**src/rtl/bcd_conv8b_if.sv**
```systemverilog
// Bus bundle for bcd_conv8b: conversion request, upstream binary value and
// carry, plus the BCD result and status flags.
//   master : drives start, bin_in, cout_in; observes bcd_out, busy, done, ovf
//   slave  : the converter side
interface bcd_conv8b_if;
    logic        start;
    logic [7:0]  bin_in;
    logic        cout_in;
    logic [11:0] bcd_out;
    logic        busy;
    logic        done;
    logic        ovf;

    modport master (
        output start, bin_in, cout_in,
        input  bcd_out, busy, done, ovf
    );

    modport slave (
        input  start, bin_in, cout_in,
        output bcd_out, busy, done, ovf
    );
endinterface

```
**src/rtl/bcd_conv8b.sv**
```systemverilog
// 8-bit binary to 3-digit BCD converter using sequential double dabble.
// One shift per clock; 8 shifts per conversion. Also keeps a sticky
// overflow flag fed by the upstream counter/adder carry-out.
//   clk   : single clock, rising edge
//   rst_n : asynchronous active-low reset
//   bus   : slave side of bcd_conv8b_if
//           start   - conversion request, sampled only in IDLE
//           bin_in  - binary value, captured when start is accepted
//           cout_in - upstream carry, sets ovf on any edge
//           bcd_out - {hundreds, tens, ones}, held until the next result
//           busy    - high whenever the FSM is not IDLE
//           done    - one-cycle pulse with a fresh bcd_out
//           ovf     - sticky carry flag, cleared by an accepted start
//
// state | meaning
// IDLE  | waiting for start
// SHIFT | one double-dabble step per cycle, 8 steps
// DONE  | result published; back to IDLE, or recapture when CONT_MODE=1
module bcd_conv8b #(
    parameter bit CONT_MODE = 1'b0
) (
    input logic         clk,
    input logic         rst_n,
    bcd_conv8b_if.slave bus
);

    typedef enum logic [1:0] {IDLE, SHIFT, DONE} state_t;

    state_t      state;
    logic [11:0] scratch;
    logic [7:0]  sreg;
    logic [2:0]  cnt;
    logic [11:0] bcd_q;
    logic        busy_q;
    logic        done_q;
    logic        ovf_q;

    logic [11:0] adj;
    logic [11:0] scratch_next;
    logic        accept;

    // Add 3 to any digit >= 5 so that the following left shift carries
    // correctly into the next decimal digit.
    always_comb begin
        adj = scratch;
        for (int i = 0; i < 3; i++) begin
            if (scratch[i*4 +: 4] >= 4'd5)
                adj[i*4 +: 4] = scratch[i*4 +: 4] + 4'd3;
        end
        scratch_next = {adj[10:0], sreg[7]};
    end

    assign accept = (state == IDLE) && bus.start;

    always_ff @(posedge clk or negedge rst_n) begin
        if (!rst_n) begin
            state   <= IDLE;
            scratch <= '0;
            sreg    <= '0;
            cnt     <= '0;
            bcd_q   <= '0;
            busy_q  <= 1'b0;
            done_q  <= 1'b0;
            ovf_q   <= 1'b0;
        end else begin
            done_q <= 1'b0;
            case (state)
                IDLE: begin
                    if (bus.start) begin
                        sreg    <= bus.bin_in;
                        scratch <= '0;
                        cnt     <= '0;
                        busy_q  <= 1'b1;
                        state   <= SHIFT;
                    end
                end
                SHIFT: begin
                    scratch <= scratch_next;
                    sreg    <= {sreg[6:0], 1'b0};
                    cnt     <= cnt + 3'd1;
                    if (cnt == 3'd7) begin
                        bcd_q  <= scratch_next;
                        done_q <= 1'b1;
                        state  <= DONE;
                    end
                end
                DONE: begin
                    if (CONT_MODE) begin
                        sreg    <= bus.bin_in;
                        scratch <= '0;
                        cnt     <= '0;
                        state   <= SHIFT;
                    end else begin
                        busy_q <= 1'b0;
                        state  <= IDLE;
                    end
                end
                default: begin
                    busy_q <= 1'b0;
                    state  <= IDLE;
                end
            endcase

            // A carry on the same edge as an accepted start keeps ovf set.
            if (bus.cout_in)
                ovf_q <= 1'b1;
            else if (accept)
                ovf_q <= 1'b0;
        end
    end

    assign bus.bcd_out = bcd_q;
    assign bus.busy    = busy_q;
    assign bus.done    = done_q;
    assign bus.ovf     = ovf_q;

endmodule

```
**src/flat_wrapper.sv**
```systemverilog
// flat-port wrapper written by rule: the top's interface ports become plain ports
module bcd_conv8b_flat 
#(
    parameter bit CONT_MODE = 1'b0
)
  (clk, rst_n, bus_start, bus_bin_in, bus_cout_in, bus_bcd_out, bus_busy, bus_done, bus_ovf);
  bcd_conv8b_if bus_i ();
  input logic clk;
  input logic rst_n;
  input wire logic [$bits(bus_i.start)-1:0] bus_start;
  input wire logic [$bits(bus_i.bin_in)-1:0] bus_bin_in;
  input wire logic [$bits(bus_i.cout_in)-1:0] bus_cout_in;
  output wire logic [$bits(bus_i.bcd_out)-1:0] bus_bcd_out;
  output wire logic [$bits(bus_i.busy)-1:0] bus_busy;
  output wire logic [$bits(bus_i.done)-1:0] bus_done;
  output wire logic [$bits(bus_i.ovf)-1:0] bus_ovf;
  assign bus_i.start = bus_start;
  assign bus_i.bin_in = bus_bin_in;
  assign bus_i.cout_in = bus_cout_in;
  assign bus_bcd_out = bus_i.bcd_out;
  assign bus_busy = bus_i.busy;
  assign bus_done = bus_i.done;
  assign bus_ovf = bus_i.ovf;
  bcd_conv8b #(.CONT_MODE(CONT_MODE)) u_core (.clk(clk), .rst_n(rst_n), .bus(bus_i));
endmodule
```
**config.mk**
```make
export PLATFORM = asap7
export DESIGN_NAME = bcd_conv8b_flat
export DESIGN_NICKNAME = d
export VERILOG_FILES = /design/src/rtl/bcd_conv8b_if.sv /design/src/rtl/bcd_conv8b.sv /design/src/flat_wrapper.sv
export SDC_FILE = /design/constraint.sdc
export NUM_CORES = 1
export LEC_CHECK = 0
export ABC_AREA = 1
export BUFFER_PORTS_ARGS = -buffer_cell BUFx3_ASAP7_75t_R
export CORE_ASPECT_RATIO = 1.5
export CORE_UTILIZATION = 60
export CORNER = WC
export CTS_CLUSTER_DIAMETER = 5
export DETAILED_ROUTE_END_ITERATION = 7
export PLACE_DENSITY_LB_ADDON = 0.25
export SLEW_MARGIN = 20
export SYNTH_ARGS = -nofsm -noshare
export SYNTH_HDL_FRONTEND = slang
export SYNTH_SLANG_ARGS = --single-unit
```
**constraint.sdc**
```tcl
# times in ps, capacitances in fF
create_clock -name clk -period 880 [get_ports clk]
set_clock_uncertainty 10 [all_clocks]
set_input_delay 0 -clock clk [delete_from_list [all_inputs] [get_ports clk]]
set_output_delay 0 -clock clk [all_outputs]
set_load 1 [all_outputs]
```
==> run_results.csv, run 1 <==
group,metric,value,unit
clocking,htree_levels,2,
final_layout,flow.area_growth_from_synthesis,25.9,%
timing,setup_total_negative_slack,0,ps
detailed_routing,wirelength,491,µm
detailed_routing,antenna_violating_nets_post_route,0,
logic_synthesis,async_flop_share,1.00,
setup_path,cell_at_the_slowest_stage_of_the_critical_path,"DFFASRHQNx1_ASAP7_75t_R",
hold_path,holdPathEnd,"u_core.sreg[1]$_DFFE_PN0P_",
timing,final_hold_viol_count,0,
setup_path,critical_path.startpoint_type,"flop",
power_and_ir_drop,design_power_total,0.000230,W
logic_synthesis,synthMostInstantiatedCell,"DFFASRHQNx1_ASAP7_75t_R",
global_routing,grt_pass1_wl,848,µm
setup_path,crit-reg2reg-capture,"u_core.bus.bcd_out[2]$_DFFE_PN0P_",
floorplan,placeableCoreArea,49.9,µm²
detailed_routing,avgViaCountPerCell,5.35,
logic_synthesis,most_instantiated_flip_flop_cell_in_the_synthesis_netlist,"DFFASRHQNx1_ASAP7_75t_R",
logic_synthesis,yosys_register_bits,40,
timing,slew_headroom,0.399,
logic_synthesis,synthesis.yosys.warnings,1,
detailed_routing,drtIter0Drc,22,
setup_path,worst-endpoint-arrival,579,ps
logic_synthesis,syn_inst_count,210,
clocking,tritoncts,"built",
detailed_routing,routed-via-count,1962,
setup_path,timing.reg2reg.setup_slack,342,ps
logic_synthesis,synth_top_cells_by_area,"DFFASRHQNx1_ASAP7_75t_R, AOI21x1_ASAP7_75t_R, NAND2x1_ASAP7_75t_R",
clocking,cts_buffers,5,
logic_synthesis,netlist.top_cell.by_area,"DFFASRHQNx1_ASAP7_75t_R",
logic_synthesis,netlist_top_cells_count,"DFFASRHQNx1_ASAP7_75t_R, INVx1_ASAP7_75t_R, AOI21x1_ASAP7_75t_R, NAND2x1_ASAP7_75t_R, NOR2x1_ASAP7_75t_R",
global_routing,globalRouteTotalUtil,0.0809,
final_layout,filler_cell_count,240,
clocking,worst_skew_pair.late_latency,79,ps
timing,final-setup-viol-count,0,
setup_path,crit-reg2reg-launch,"u_core.state[1]$_DFFE_PN0P_",
detailed_routing,detailroute.wirelength.m4,35,µm
clocking,clkSlewWorstSetupHoldPaths,55,ps
floorplan,die_area,84.1,µm²
outcome,run_status,"completed",
global_routing,first_global_vias,1980,
final_layout,antennaDiodeCount,0,
detailed_routing,m3RoutedLength,274,µm
logic_synthesis,postSynthAreaPerCell,0.146,µm²
floorplan,start_util,0.612,
setup_path,crit_path_start,"u_core.state[1]$_DFFE_PN0P_",
logic_synthesis,mappedNetlistArea,30.6,µm²
global_routing,pin_count_of_the_biggest_net_entering_global_routing,41,
final_layout,fin_util,0.771,
hold_path,hold_path.class,"in2reg",
placed_design,placedCellCount,332,
floorplan,vertical_die_dimension,10.7,µm
floorplan,dieWidth,7.83,µm
clocking,cts.sinks,40,
setup_path,rr_worst_depth,7,
logic_synthesis,yosys.cell_types.count,23,
power_and_ir_drop,ir_worst_vdd,3.40,mV
timing,min_period,538,ps
hold_path,worst_hold_path.num_cells,6,
floorplan,rows,32,
timing,rsz0062_at_grt,"false",
final_layout,filler_free_cell_count_of_the_finished_design,367,
final_layout,post_route_cells_drive_above_1_share,0.271,
logic_synthesis,synth.yosys.seq_area_share,0.496,
placed_design,finalWeightedCongestion,0.503,
setup_path,critPathKind,"reg2reg",
power_and_ir_drop,p_per_area,5970,mW/mm²
timing,final_min_period_over_clock_period,0.612,
hold_path,hold_path.startpoint,"bus_bin_in[1]",
setup_path,worstPathCellList,"INVx2 > NOR2x2 > INVx3 > NOR2x2 > INVx1 > NAND2x1 > NAND2x1",
setup_path,cp_data_required_time,921,ps
global_routing,grt_remaining_overflow,0,
detailed_routing,detail_route.first_pass.iterations,3,
timing,final-max-slew-violation-count,0,
setup_path,largest_fanout_on_the_critical_path,23,
detailed_routing,routed_wire_length_per_instance,1.34,µm
run,max_cap_viol_count,0,
detailed_routing,wirelength_m2,159,µm
detailed_routing,route.detailed.drc,0,
timing,worst_margin_slew,192,ps
final_layout,final_nets,314,
setup_path,cp-end-kind,"flop",
placed_design,detailed_place_hpwl,343,µm
timing,achievable-frequency,1.86,GHz
placed_design,portBuffers,26,
power_and_ir_drop,static_leakage,333,nW
floorplan,io_pins,27,
clocking,clock_tree.buffer_depth,2,
clocking,clockRootBuffer,"BUFx2_ASAP7_75t_R",
setup_path,critPathMaxStageDelay,121,ps
logic_synthesis,yosysTopAreaCellShare,0.496,
[state kept, by name, summed over array words and instances, names as in the netlist]
name	count
u_core.bus.bcd_out	12
u_core.scratch	12
u_core.sreg	8
u_core.cnt	3
u_core.state	2
u_core.bus.busy	1
u_core.bus.done	1
u_core.bus.ovf	1
[metrics by stage]
step	hold slack [ps]	cell area, µm²	setup slack, ps
floorplan	-38.2	32.3	522
global placement	20.5	35.8	359
detailed placement	21.7	35.8	348
CTS	3.53	38.5	342
global route	0.942	38.5	322
finish	4.36	38.5	342
[cells by family after synthesis]
logic type	synth area share
AOI/OAI and AO/OA	0.221
and+or+nand+nor	0.172
buffers and inverters	0.0778
other	0.00143
xor gates and xnor gates	0.0315
DFF	0.496
[layout make-up]
cell class              count  area (µm²)  area share
flip-flops and latches     40        15.2       0.394
multi-input cells         124        13.0       0.337
repair buffers             53        4.32       0.112
well taps                  64        1.87      0.0485
tie cells                  40        1.75      0.0455
inverters                  38        1.72      0.0447
clock buffers               8       0.685      0.0178
[where the power goes]
group / total, W / switching (W) / internal (W)
clock network: 0.0000219 / 0.0000127 / 0.00000924
registers: 0.0000855 / 0.0000150 / 0.0000704
logic: 0.000122 / 0.0000678 / 0.0000543
[repair_timing]
item	4_1_cts	5_1_grt
hold endpoints to repair	55	0
setup buffers	0	0
hold buffers	27	0
[critical path: cells and delay by family, from the launching register on]
kind,cells,cell delay (ps)
buffers and inverters,3,166
DFF,1,121
and+or+nand+nor,4,206
[per-layer routing]
metal / GRT usage / share of wire
M4: 0.0254 / 0.071
M6: 0 / 0
M2: 0.158 / 0.32
M5: 0.0301 / 0.043
M7: 0 / 0
M3: 0.180 / 0.56
[worst max path at each step]
stage                                              endpoint  slack (ps)  cells after the start
after detailed placement  u_core.bus.bcd_out[2]$_DFFE_PN0P_         348                      7
after floorplan                  u_core.sreg[6]$_DFFE_PN0P_         522                      7
after global routing      u_core.bus.bcd_out[2]$_DFFE_PN0P_         322                      7
after global placement    u_core.bus.bcd_out[2]$_DFFE_PN0P_         359                      7
final                     u_core.bus.bcd_out[2]$_DFFE_PN0P_         342                      7
after CTS                 u_core.bus.bcd_out[2]$_DFFE_PN0P_         342                      7
[placed cells by master, fill, tap and decap left out, types with 3 or more instances in the layout]
master | Yosys | final
AND2x2_ASAP7_75t_R | 6 | 6
OAI22x1_ASAP7_75t_R | 4 | 4
OA21x2_ASAP7_75t_R | 3 | 3
AO21x1_ASAP7_75t_R | 12 | 12
XOR2x2_ASAP7_75t_R | 6 | 6
NOR2x1_ASAP7_75t_R | 22 | 22
OAI21x1_ASAP7_75t_R | 14 | 14
NAND2x1_ASAP7_75t_R | 25 | 25
BUFx2_ASAP7_75t_R | 3 | 33
DFFASRHQNx1_ASAP7_75t_R | 40 | 40
INVx1_ASAP7_75t_R | 35 | 35
BUFx3_ASAP7_75t_R | 2 | 26
TIEHIx1_ASAP7_75t_R | 1 | 40
AOI21x1_ASAP7_75t_R | 25 | 25
Power figures use the tool's default switching activity.
==> run 2, diff against run 1 <==
--- a/config.mk
+++ b/config.mk
@@ -8,7 +8,7 @@
 export ABC_AREA = 1
 export BUFFER_PORTS_ARGS = -buffer_cell BUFx3_ASAP7_75t_R
 export CORE_ASPECT_RATIO = 1.5
-export CORE_UTILIZATION = 60
+export CORE_UTILIZATION = 58
 export CORNER = WC
 export CTS_CLUSTER_DIAMETER = 5
 export DETAILED_ROUTE_END_ITERATION = 7
==> constraint.sdc (replaced) <==
# times in ps, capacitances in fF
create_clock -name clk -period 510 [get_ports clk]
set_clock_uncertainty 10 [all_clocks]
set_input_delay 0 -clock clk [delete_from_list [all_inputs] [get_ports clk]]
set_output_delay 0 -clock clk [all_outputs]
set_load 1 [all_outputs]
==> run 2 against run 1 <==
  * Non-clock buffer count is 6 higher
  * Utilization is 0.35 points lower
  * Critical path depth is 1 lower
  * Clock-buffer cell count is 1 lower
  * Global-route usage hardly changed
  * Sequential power is 72% higher
  * First-iteration DRC count is 120% higher
  * Fmax is 23% higher
==> run_results.csv, run 2 (synthesized netlist as in run 1, its figures left out) <==
group,metric,value,unit
clocking,holdBufCountCts,30,
setup_path,worstPathCellList,"INVx1 > OA21x2 > INVx2 > AND2x2 > AOI21x1 > BUFx2",
global_routing,grt_remaining_overflow,0,
final_layout,final_nets,320,
global_routing,globalRouteTotalUtil,0.0804,
timing,setup_ws,73.0,ps
timing,setup_total_negative_slack,0,ps
clocking,clockRootBuffer,"BUFx2_ASAP7_75t_R",
clocking,clkSlewWorstSetupHoldPaths,54,ps
clocking,cts.repair_timing.setup_buffer_count,0,
detailed_routing,m3RoutedLength,273,µm
timing,worst_margin_slew,126,ps
power_and_ir_drop,static_leakage,346,nW
final_layout,most_frequent_cells_in_the_layout,"DFFASRHQNx1_ASAP7_75t_R, TIEHIx1_ASAP7_75t_R, BUFx2_ASAP7_75t_R",
detailed_routing,detailroute.wirelength.m4,42,µm
final_layout,antennaDiodeCount,0,
floorplan,io_pins,27,
clocking,htree_levels,2,
floorplan,start_util,0.601,
floorplan,dieWidth,7.93,µm
clocking,tritoncts,"built",
placed_design,detailed_place_hpwl,347,µm
final_layout,post_route_cells_drive_above_1_share,0.282,
placed_design,finalWeightedCongestion,0.509,
placed_design,placed_area,36.0,µm²
timing,final_min_period_over_clock_period,0.857,
setup_path,worst-endpoint-arrival,488,ps
setup_path,cp_data_required_time,561,ps
detailed_routing,route.detailed.drc,0,
timing,final_hold_viol_count,0,
placed_design,portBuffers,26,
floorplan,vertical_die_dimension,10.9,µm
timing,holdWs,4.64,ps
detailed_routing,drtIter0Drc,49,
timing,final-max-slew-violation-count,0,
hold_path,hold_path.class,"in2reg",
setup_path,critPathKind,"reg2reg",
setup_path,critical_path.startpoint_type,"flop",
placed_design,post-place-ws,97.3,ps
setup_path,cell_at_the_slowest_stage_of_the_critical_path,"DFFASRHQNx1_ASAP7_75t_R",
setup_path,critPathMaxStageDelay,122,ps
global_routing,first_global_vias,2004,
clocking,clock_tree.buffer_depth,2,
power_and_ir_drop,p_per_area,10400,mW/mm²
detailed_routing,detail_route.first_pass.iterations,2,
timing,slew_headroom,0.606,
timing,final-setup-viol-count,0,
global_routing,grt_pass1_wl,882,µm
detailed_routing,wirelength_m2,165,µm
timing,rsz0062_at_grt,"false",
floorplan,die_area,86.3,µm²
final_layout,final_area,39.0,µm²
clocking,cts_buffers,5,
floorplan,rows,32,
setup_path,cp-end-kind,"flop",
floorplan,placeableCoreArea,50.9,µm²
detailed_routing,routed_wire_length_per_instance,1.34,µm
global_routing,pin_count_of_the_biggest_net_entering_global_routing,41,
power_and_ir_drop,ir_worst_vdd,5.52,mV
timing,min_period,437,ps
setup_path,largest_fanout_on_the_critical_path,15,
detailed_routing,wirelength,499,µm
detailed_routing,avgViaCountPerCell,5.49,
timing,achievable-frequency,2.29,GHz
clocking,cts.sinks,40,
final_layout,flow.area_growth_from_synthesis,27.7,%
run,max_cap_viol_count,0,
clocking,worst_skew_pair.late_latency,80,ps
detailed_routing,antenna_violating_nets_post_route,0,
detailed_routing,routed-via-count,2041,
final_layout,filler_cell_count,250,
outcome,run_status,"completed",
[run 2: path summary, 6_finish.rpt]
kind                                             startpoint                                 to  slack (ps)  cells past startpoint
worst max register to register  u_core.state[0]$_DFFE_PN0P_         u_core.sreg[2]$_DFFE_PN0P_          73                      6
min in group asynchronous                             rst_n        u_core.bus.busy$_DFFE_PN0P_          16                      6
max in group asynchronous                             rst_n  u_core.bus.bcd_out[0]$_DFFE_PN0P_         428                      6
worst min-delay path                          bus_bin_in[4]         u_core.sreg[4]$_DFFE_PN0P_           5                      6
worst min register to register    u_core.cnt[2]$_DFFE_PN0P_          u_core.cnt[2]$_DFFE_PN0P_          73                      1
worst max-delay path            u_core.state[0]$_DFFE_PN0P_         u_core.sreg[2]$_DFFE_PN0P_          73                      6
[run 2: where the power goes]
part           internal [W]  switching (W)
sequential         0.000122      0.0000257
combinational     0.0000987       0.000120
clock             0.0000181      0.0000219
[run 2: per-layer routing]
metal | GRT usage | vias up | part of all wire
M5 | 0.0310 | 0 | 0.036
M4 | 0.0236 | 23 | 0.084
M2 | 0.164 | 1107 | 0.33
M6 | 0 | 0 | 0
M3 | 0.172 | 105 | 0.55
M7 | 0 | - | 0
M1 | - | 806 | -
[run 2: worst max-delay path: cells and delay by family (launching register included)]
kind | cells | cell delay, ps
flops | 1 | 122
buf+inv | 3 | 129
compound gates | 2 | 100
simple gates | 1 | 53
[run 2: layout make-up]
cell class,count,area [µm²],share of cell area
flip-flops and latches,40,15.2,0.389
repair buffers,59,4.83,0.124
inverters,38,1.72,0.0441
well taps,64,1.87,0.0478
multi-input cells,124,13.0,0.333
clock buffers,7,0.714,0.0183
tie cells,40,1.75,0.0448
[run 2: stage by stage]
step | instances | total power (W) | util
2_1_floorplan | 249 | 0.000323 | -
6_report | 372 | 0.000406 | 0.767
3_5_place_dp | 335 | 0.000360 | 0.709
4_1_cts | 372 | 0.000407 | 0.767
3_3_place_gp | 335 | 0.000358 | 0.709
5_1_grt | 372 | 0.000423 | 0.767
==> run 3, diff against run 2 <==
--- a/config.mk
+++ b/config.mk
@@ -5,9 +5,9 @@
 export SDC_FILE = /design/constraint.sdc
 export NUM_CORES = 1
 export LEC_CHECK = 0
-export ABC_AREA = 1
 export BUFFER_PORTS_ARGS = -buffer_cell BUFx3_ASAP7_75t_R
 export CORE_ASPECT_RATIO = 1.5
+export CORE_MARGIN = 1
 export CORE_UTILIZATION = 58
 export CORNER = WC
 export CTS_CLUSTER_DIAMETER = 5
==> run 3 against run 2 <==
  * Sequential power about the same
  * Power down 5.5%
  * Clock power down 13%
  * Setup slack worse by 2.7 ps
  * Combinational power down 9%
  * Synthesized cell count down 3.8%
  * Critical endpoint is now u_core.sreg[7]$_DFFE_PN0P_
  * Largest power group unchanged
==> run_results.csv, run 3 <==
group,metric,value,unit
detailed_routing,avgViaCountPerCell,5.76,
timing,setup_total_negative_slack,0,ps
power_and_ir_drop,static_leakage,340,nW
floorplan,rows,32,
final_layout,flow.area_growth_from_synthesis,25.3,%
setup_path,critPathKind,"reg2reg",
setup_path,crit_top_cell,"BUFx2_ASAP7_75t_R",
placed_design,portBuffers,26,
global_routing,first_global_vias,2004,
floorplan,dieWidth,7.87,µm
logic_synthesis,most_instantiated_flip_flop_cell_in_the_synthesis_netlist,"DFFASRHQNx1_ASAP7_75t_R",
logic_synthesis,yosys.cell_types.count,26,
logic_synthesis,synth.yosys.seq_area_share,0.506,
setup_path,timing.reg2reg.setup_slack,70,ps
timing,slew_headroom,0.427,
logic_synthesis,synthMostInstantiatedCell,"DFFASRHQNx1_ASAP7_75t_R",
placed_design,detailed_place_hpwl,355,µm
detailed_routing,route.detailed.drc,0,
clocking,clock_tree.buffer_depth,2,
timing,final-max-slew-violation-count,0,
setup_path,worst-endpoint-arrival,485,ps
final_layout,most_frequent_cells_in_the_layout,"BUFx2_ASAP7_75t_R, DFFASRHQNx1_ASAP7_75t_R, TIEHIx1_ASAP7_75t_R",
detailed_routing,antenna_violating_nets_post_route,0,
global_routing,grt_pass1_wl,880,µm
logic_synthesis,postSynthAreaPerCell,0.148,µm²
power_and_ir_drop,share_clk_of_total_power,0.091,
setup_path,worstPathCellList,"BUFx2 > OA21x2 > OA211x2 > AOI21x1 > BUFx2",
global_routing,grt_remaining_overflow,0,
timing,min_period,440,ps
setup_path,largest_fanout_on_the_critical_path,18,
setup_path,cp_data_required_time,555,ps
detailed_routing,wirelength,514,µm
clocking,tritoncts,"built",
logic_synthesis,synth_top_cells_by_area,"DFFASRHQNx1_ASAP7_75t_R, AO21x1_ASAP7_75t_R, INVx1_ASAP7_75t_R",
clocking,cts.sinks,40,
final_layout,filler_cell_count,273,
setup_path,cp-end-kind,"flop",
hold_path,hold_path.class,"in2reg",
power_and_ir_drop,ir_worst_vdd,4.90,mV
run,max_cap_viol_count,0,
floorplan,io_pins,27,
floorplan,vertical_die_dimension,10.8,µm
hold_path,worst_hold_path.num_cells,5,
power_and_ir_drop,combPwrFrac,0.521,
global_routing,pin_count_of_the_biggest_net_entering_global_routing,41,
timing,final_min_period_over_clock_period,0.862,
clocking,clockRootBuffer,"BUFx2_ASAP7_75t_R",
setup_path,critPathMaxStageDelay,123,ps
timing,final_hold_viol_count,0,
setup_path,crit-reg2reg-capture,"u_core.sreg[7]$_DFFE_PN0P_",
logic_synthesis,syn_inst_count,202,
timing,final-setup-viol-count,0,
logic_synthesis,netlist_top_cells_count,"DFFASRHQNx1_ASAP7_75t_R, INVx1_ASAP7_75t_R, AO21x1_ASAP7_75t_R",
floorplan,start_util,0.595,
power_and_ir_drop,p_int,0.000237,W
logic_synthesis,netlist.top_cell.by_area,"DFFASRHQNx1_ASAP7_75t_R",
detailed_routing,routed-via-count,2086,
setup_path,timing.critical_path.buf_inv,2,
clocking,clkSlewWorstSetupHoldPaths,59,ps
logic_synthesis,async_flop_share,1.00,
placed_design,finalWeightedCongestion,0.517,
clocking,htree_levels,2,
clocking,cts_buffers,5,
logic_synthesis,mappedNetlistArea,30.0,µm²
setup_path,rr_worst_depth,5,
final_layout,fin_util,0.745,
detailed_routing,routed_wire_length_per_instance,1.42,µm
final_layout,post_route_cells_drive_above_1_share,0.369,
setup_path,worst_path_dominant_cell_family,"compound AO/OA/AOI/OAI gates",
clocking,cts.repair_timing.setup_buffer_count,0,
power_and_ir_drop,seq_power_share,0.388,
timing,achievable-frequency,2.27,GHz
floorplan,placeableCoreArea,50.4,µm²
clocking,worst_skew_pair.late_latency,82,ps
global_routing,globalRouteTotalUtil,0.0816,
final_layout,final_common_cell,"BUFx2_ASAP7_75t_R",
logic_synthesis,yosys_register_bits,40,
power_and_ir_drop,p_per_area,10200,mW/mm²
timing,rsz0062_at_grt,"false",
timing,worst_margin_slew,183,ps
setup_path,crit-reg2reg-launch,"u_core.state[1]$_DFFE_PN0P_",
setup_path,critical_path.startpoint_type,"flop",
logic_synthesis,yosysTopAreaCellShare,0.506,
hold_path,hold_path.startpoint,"bus_bin_in[0]",
floorplan,die_area,85.0,µm²
setup_path,cell_at_the_slowest_stage_of_the_critical_path,"DFFASRHQNx1_ASAP7_75t_R",
logic_synthesis,synthesis.yosys.warnings,1,
final_layout,antennaDiodeCount,0,
final_layout,final_nets,309,
detailed_routing,detail_route.first_pass.iterations,2,
detailed_routing,drtIter0Drc,33,
outcome,run_status,"completed",
power_and_ir_drop,p_sw,0.000147,W
hold_path,holdPathEnd,"u_core.sreg[0]$_DFFE_PN0P_",
power_and_ir_drop,power.switching_fraction,0.382,
## run 3: cell types whose count changed after synthesis, moves of 3 or more
| cell | before | now |
|---|---|---|
| NOR2x1_ASAP7_75t_R | 22 | 5 |
| NAND2x1_ASAP7_75t_R | 25 | 9 |
| AOI21x1_ASAP7_75t_R | 25 | 12 |
| OA211x2_ASAP7_75t_R | 0 | 12 |
| OR3x1_ASAP7_75t_R | 0 | 10 |
| OAI21x1_ASAP7_75t_R | 14 | 6 |
| AND2x2_ASAP7_75t_R | 6 | 12 |
| XOR2x2_ASAP7_75t_R | 6 | 0 |
| AO21x1_ASAP7_75t_R | 12 | 17 |
| AO32x1_ASAP7_75t_R | 0 | 5 |
| OA21x2_ASAP7_75t_R | 3 | 8 |
| BUFx2_ASAP7_75t_R | 3 | 7 |
| OAI22x1_ASAP7_75t_R | 4 | 7 |
## run 3: area by class of cell
type	count	area, µm²	share of cell area
sequential	40	15.2	0.404
tap	64	1.87	0.0497
clock inverter	3	0.219	0.00583
clock buffer	5	0.365	0.00971
tie	40	1.75	0.0466
multi-input combinational	111	11.5	0.305
inverter	36	1.68	0.0447
timing repair buffer	63	5.04	0.134
## run 3: kinds of logic (layout without fill, tap and decap cells)
family                 after synthesis  in the layout  share of synthesized area
XOR/XNOR                             2              2                     0.0107
AND/OR/NAND/NOR                     40             40                      0.118
other                                1             40                    0.00146
AO/OA/AOI/OAI                       69             69                      0.254
flip-flops                          40             40                      0.506
buffers and inverters               50            107                      0.110
## run 3: how the worst max path moves through the flow
| stage | endpoint | cells past startpoint | from | slack, ps |
|---|---|---|---|---|
| after floorplan | u_core.bus.bcd_out[4]$_DFFE_PN0P_ | 8 | u_core.cnt[0]$_DFFE_PN0P_ | 132 |
| after global placement | u_core.bus.bcd_out[8]$_DFFE_PN0P_ | 5 | u_core.cnt[0]$_DFFE_PN0P_ | 102 |
| after detailed placement | u_core.bus.bcd_out[8]$_DFFE_PN0P_ | 5 | u_core.cnt[0]$_DFFE_PN0P_ | 95 |
| after CTS | u_core.sreg[7]$_DFFE_PN0P_ | 5 | u_core.state[1]$_DFFE_PN0P_ | 75 |
| after global routing | u_core.sreg[2]$_DFFE_PN0P_ | 5 | u_core.state[1]$_DFFE_PN0P_ | 62 |
| final | u_core.sreg[7]$_DFFE_PN0P_ | 5 | u_core.state[1]$_DFFE_PN0P_ | 70 |
## run 3: layer usage
layer  global-route usage  routed length [µm]
M7                      0                   0
M6                      0                   0
M5                 0.0285                  19
M4                 0.0222                  46
M3                  0.180                 286
M2                  0.165                 162
## run 3: power groups by stage
stage                     clock network [W]  logic (W)  registers, W
after floorplan                           0   0.000168      0.000145
after global placement                    0   0.000183      0.000150
after detailed placement                  0   0.000185      0.000151
after CTS                         0.0000351   0.000200      0.000149
after global routing              0.0000369   0.000211      0.000152
final                             0.0000348   0.000200      0.000149
## run 3: per-stage QoR
step	power, W	hold WS (ps)	cell area [µm²]	instances	setup WS [ps]
global route	0.000399	8.55	37.5	362	62.0
finish	0.000384	9.90	37.5	362	70.2
detailed placement	0.000336	20.8	34.3	319	94.9
global placement	0.000333	20.4	34.3	319	102
floorplan	0.000312	-38.2	31.7	241	132
CTS	0.000384	8.54	37.5	362	75.4
## run 3: tightest hold or removal path, delay by kind of cell
| family | cells | cell delay, ps |
|---|---|---|
| AOI/OAI and AO/OA | 1 | 33 |
| buffers and inverters | 4 | 101 |
## run 3: what timing repair did
item,4_1_cts,5_1_grt
hold endpoints to repair,61,0
setup endpoints to repair,0,0
hold buffers,35,0
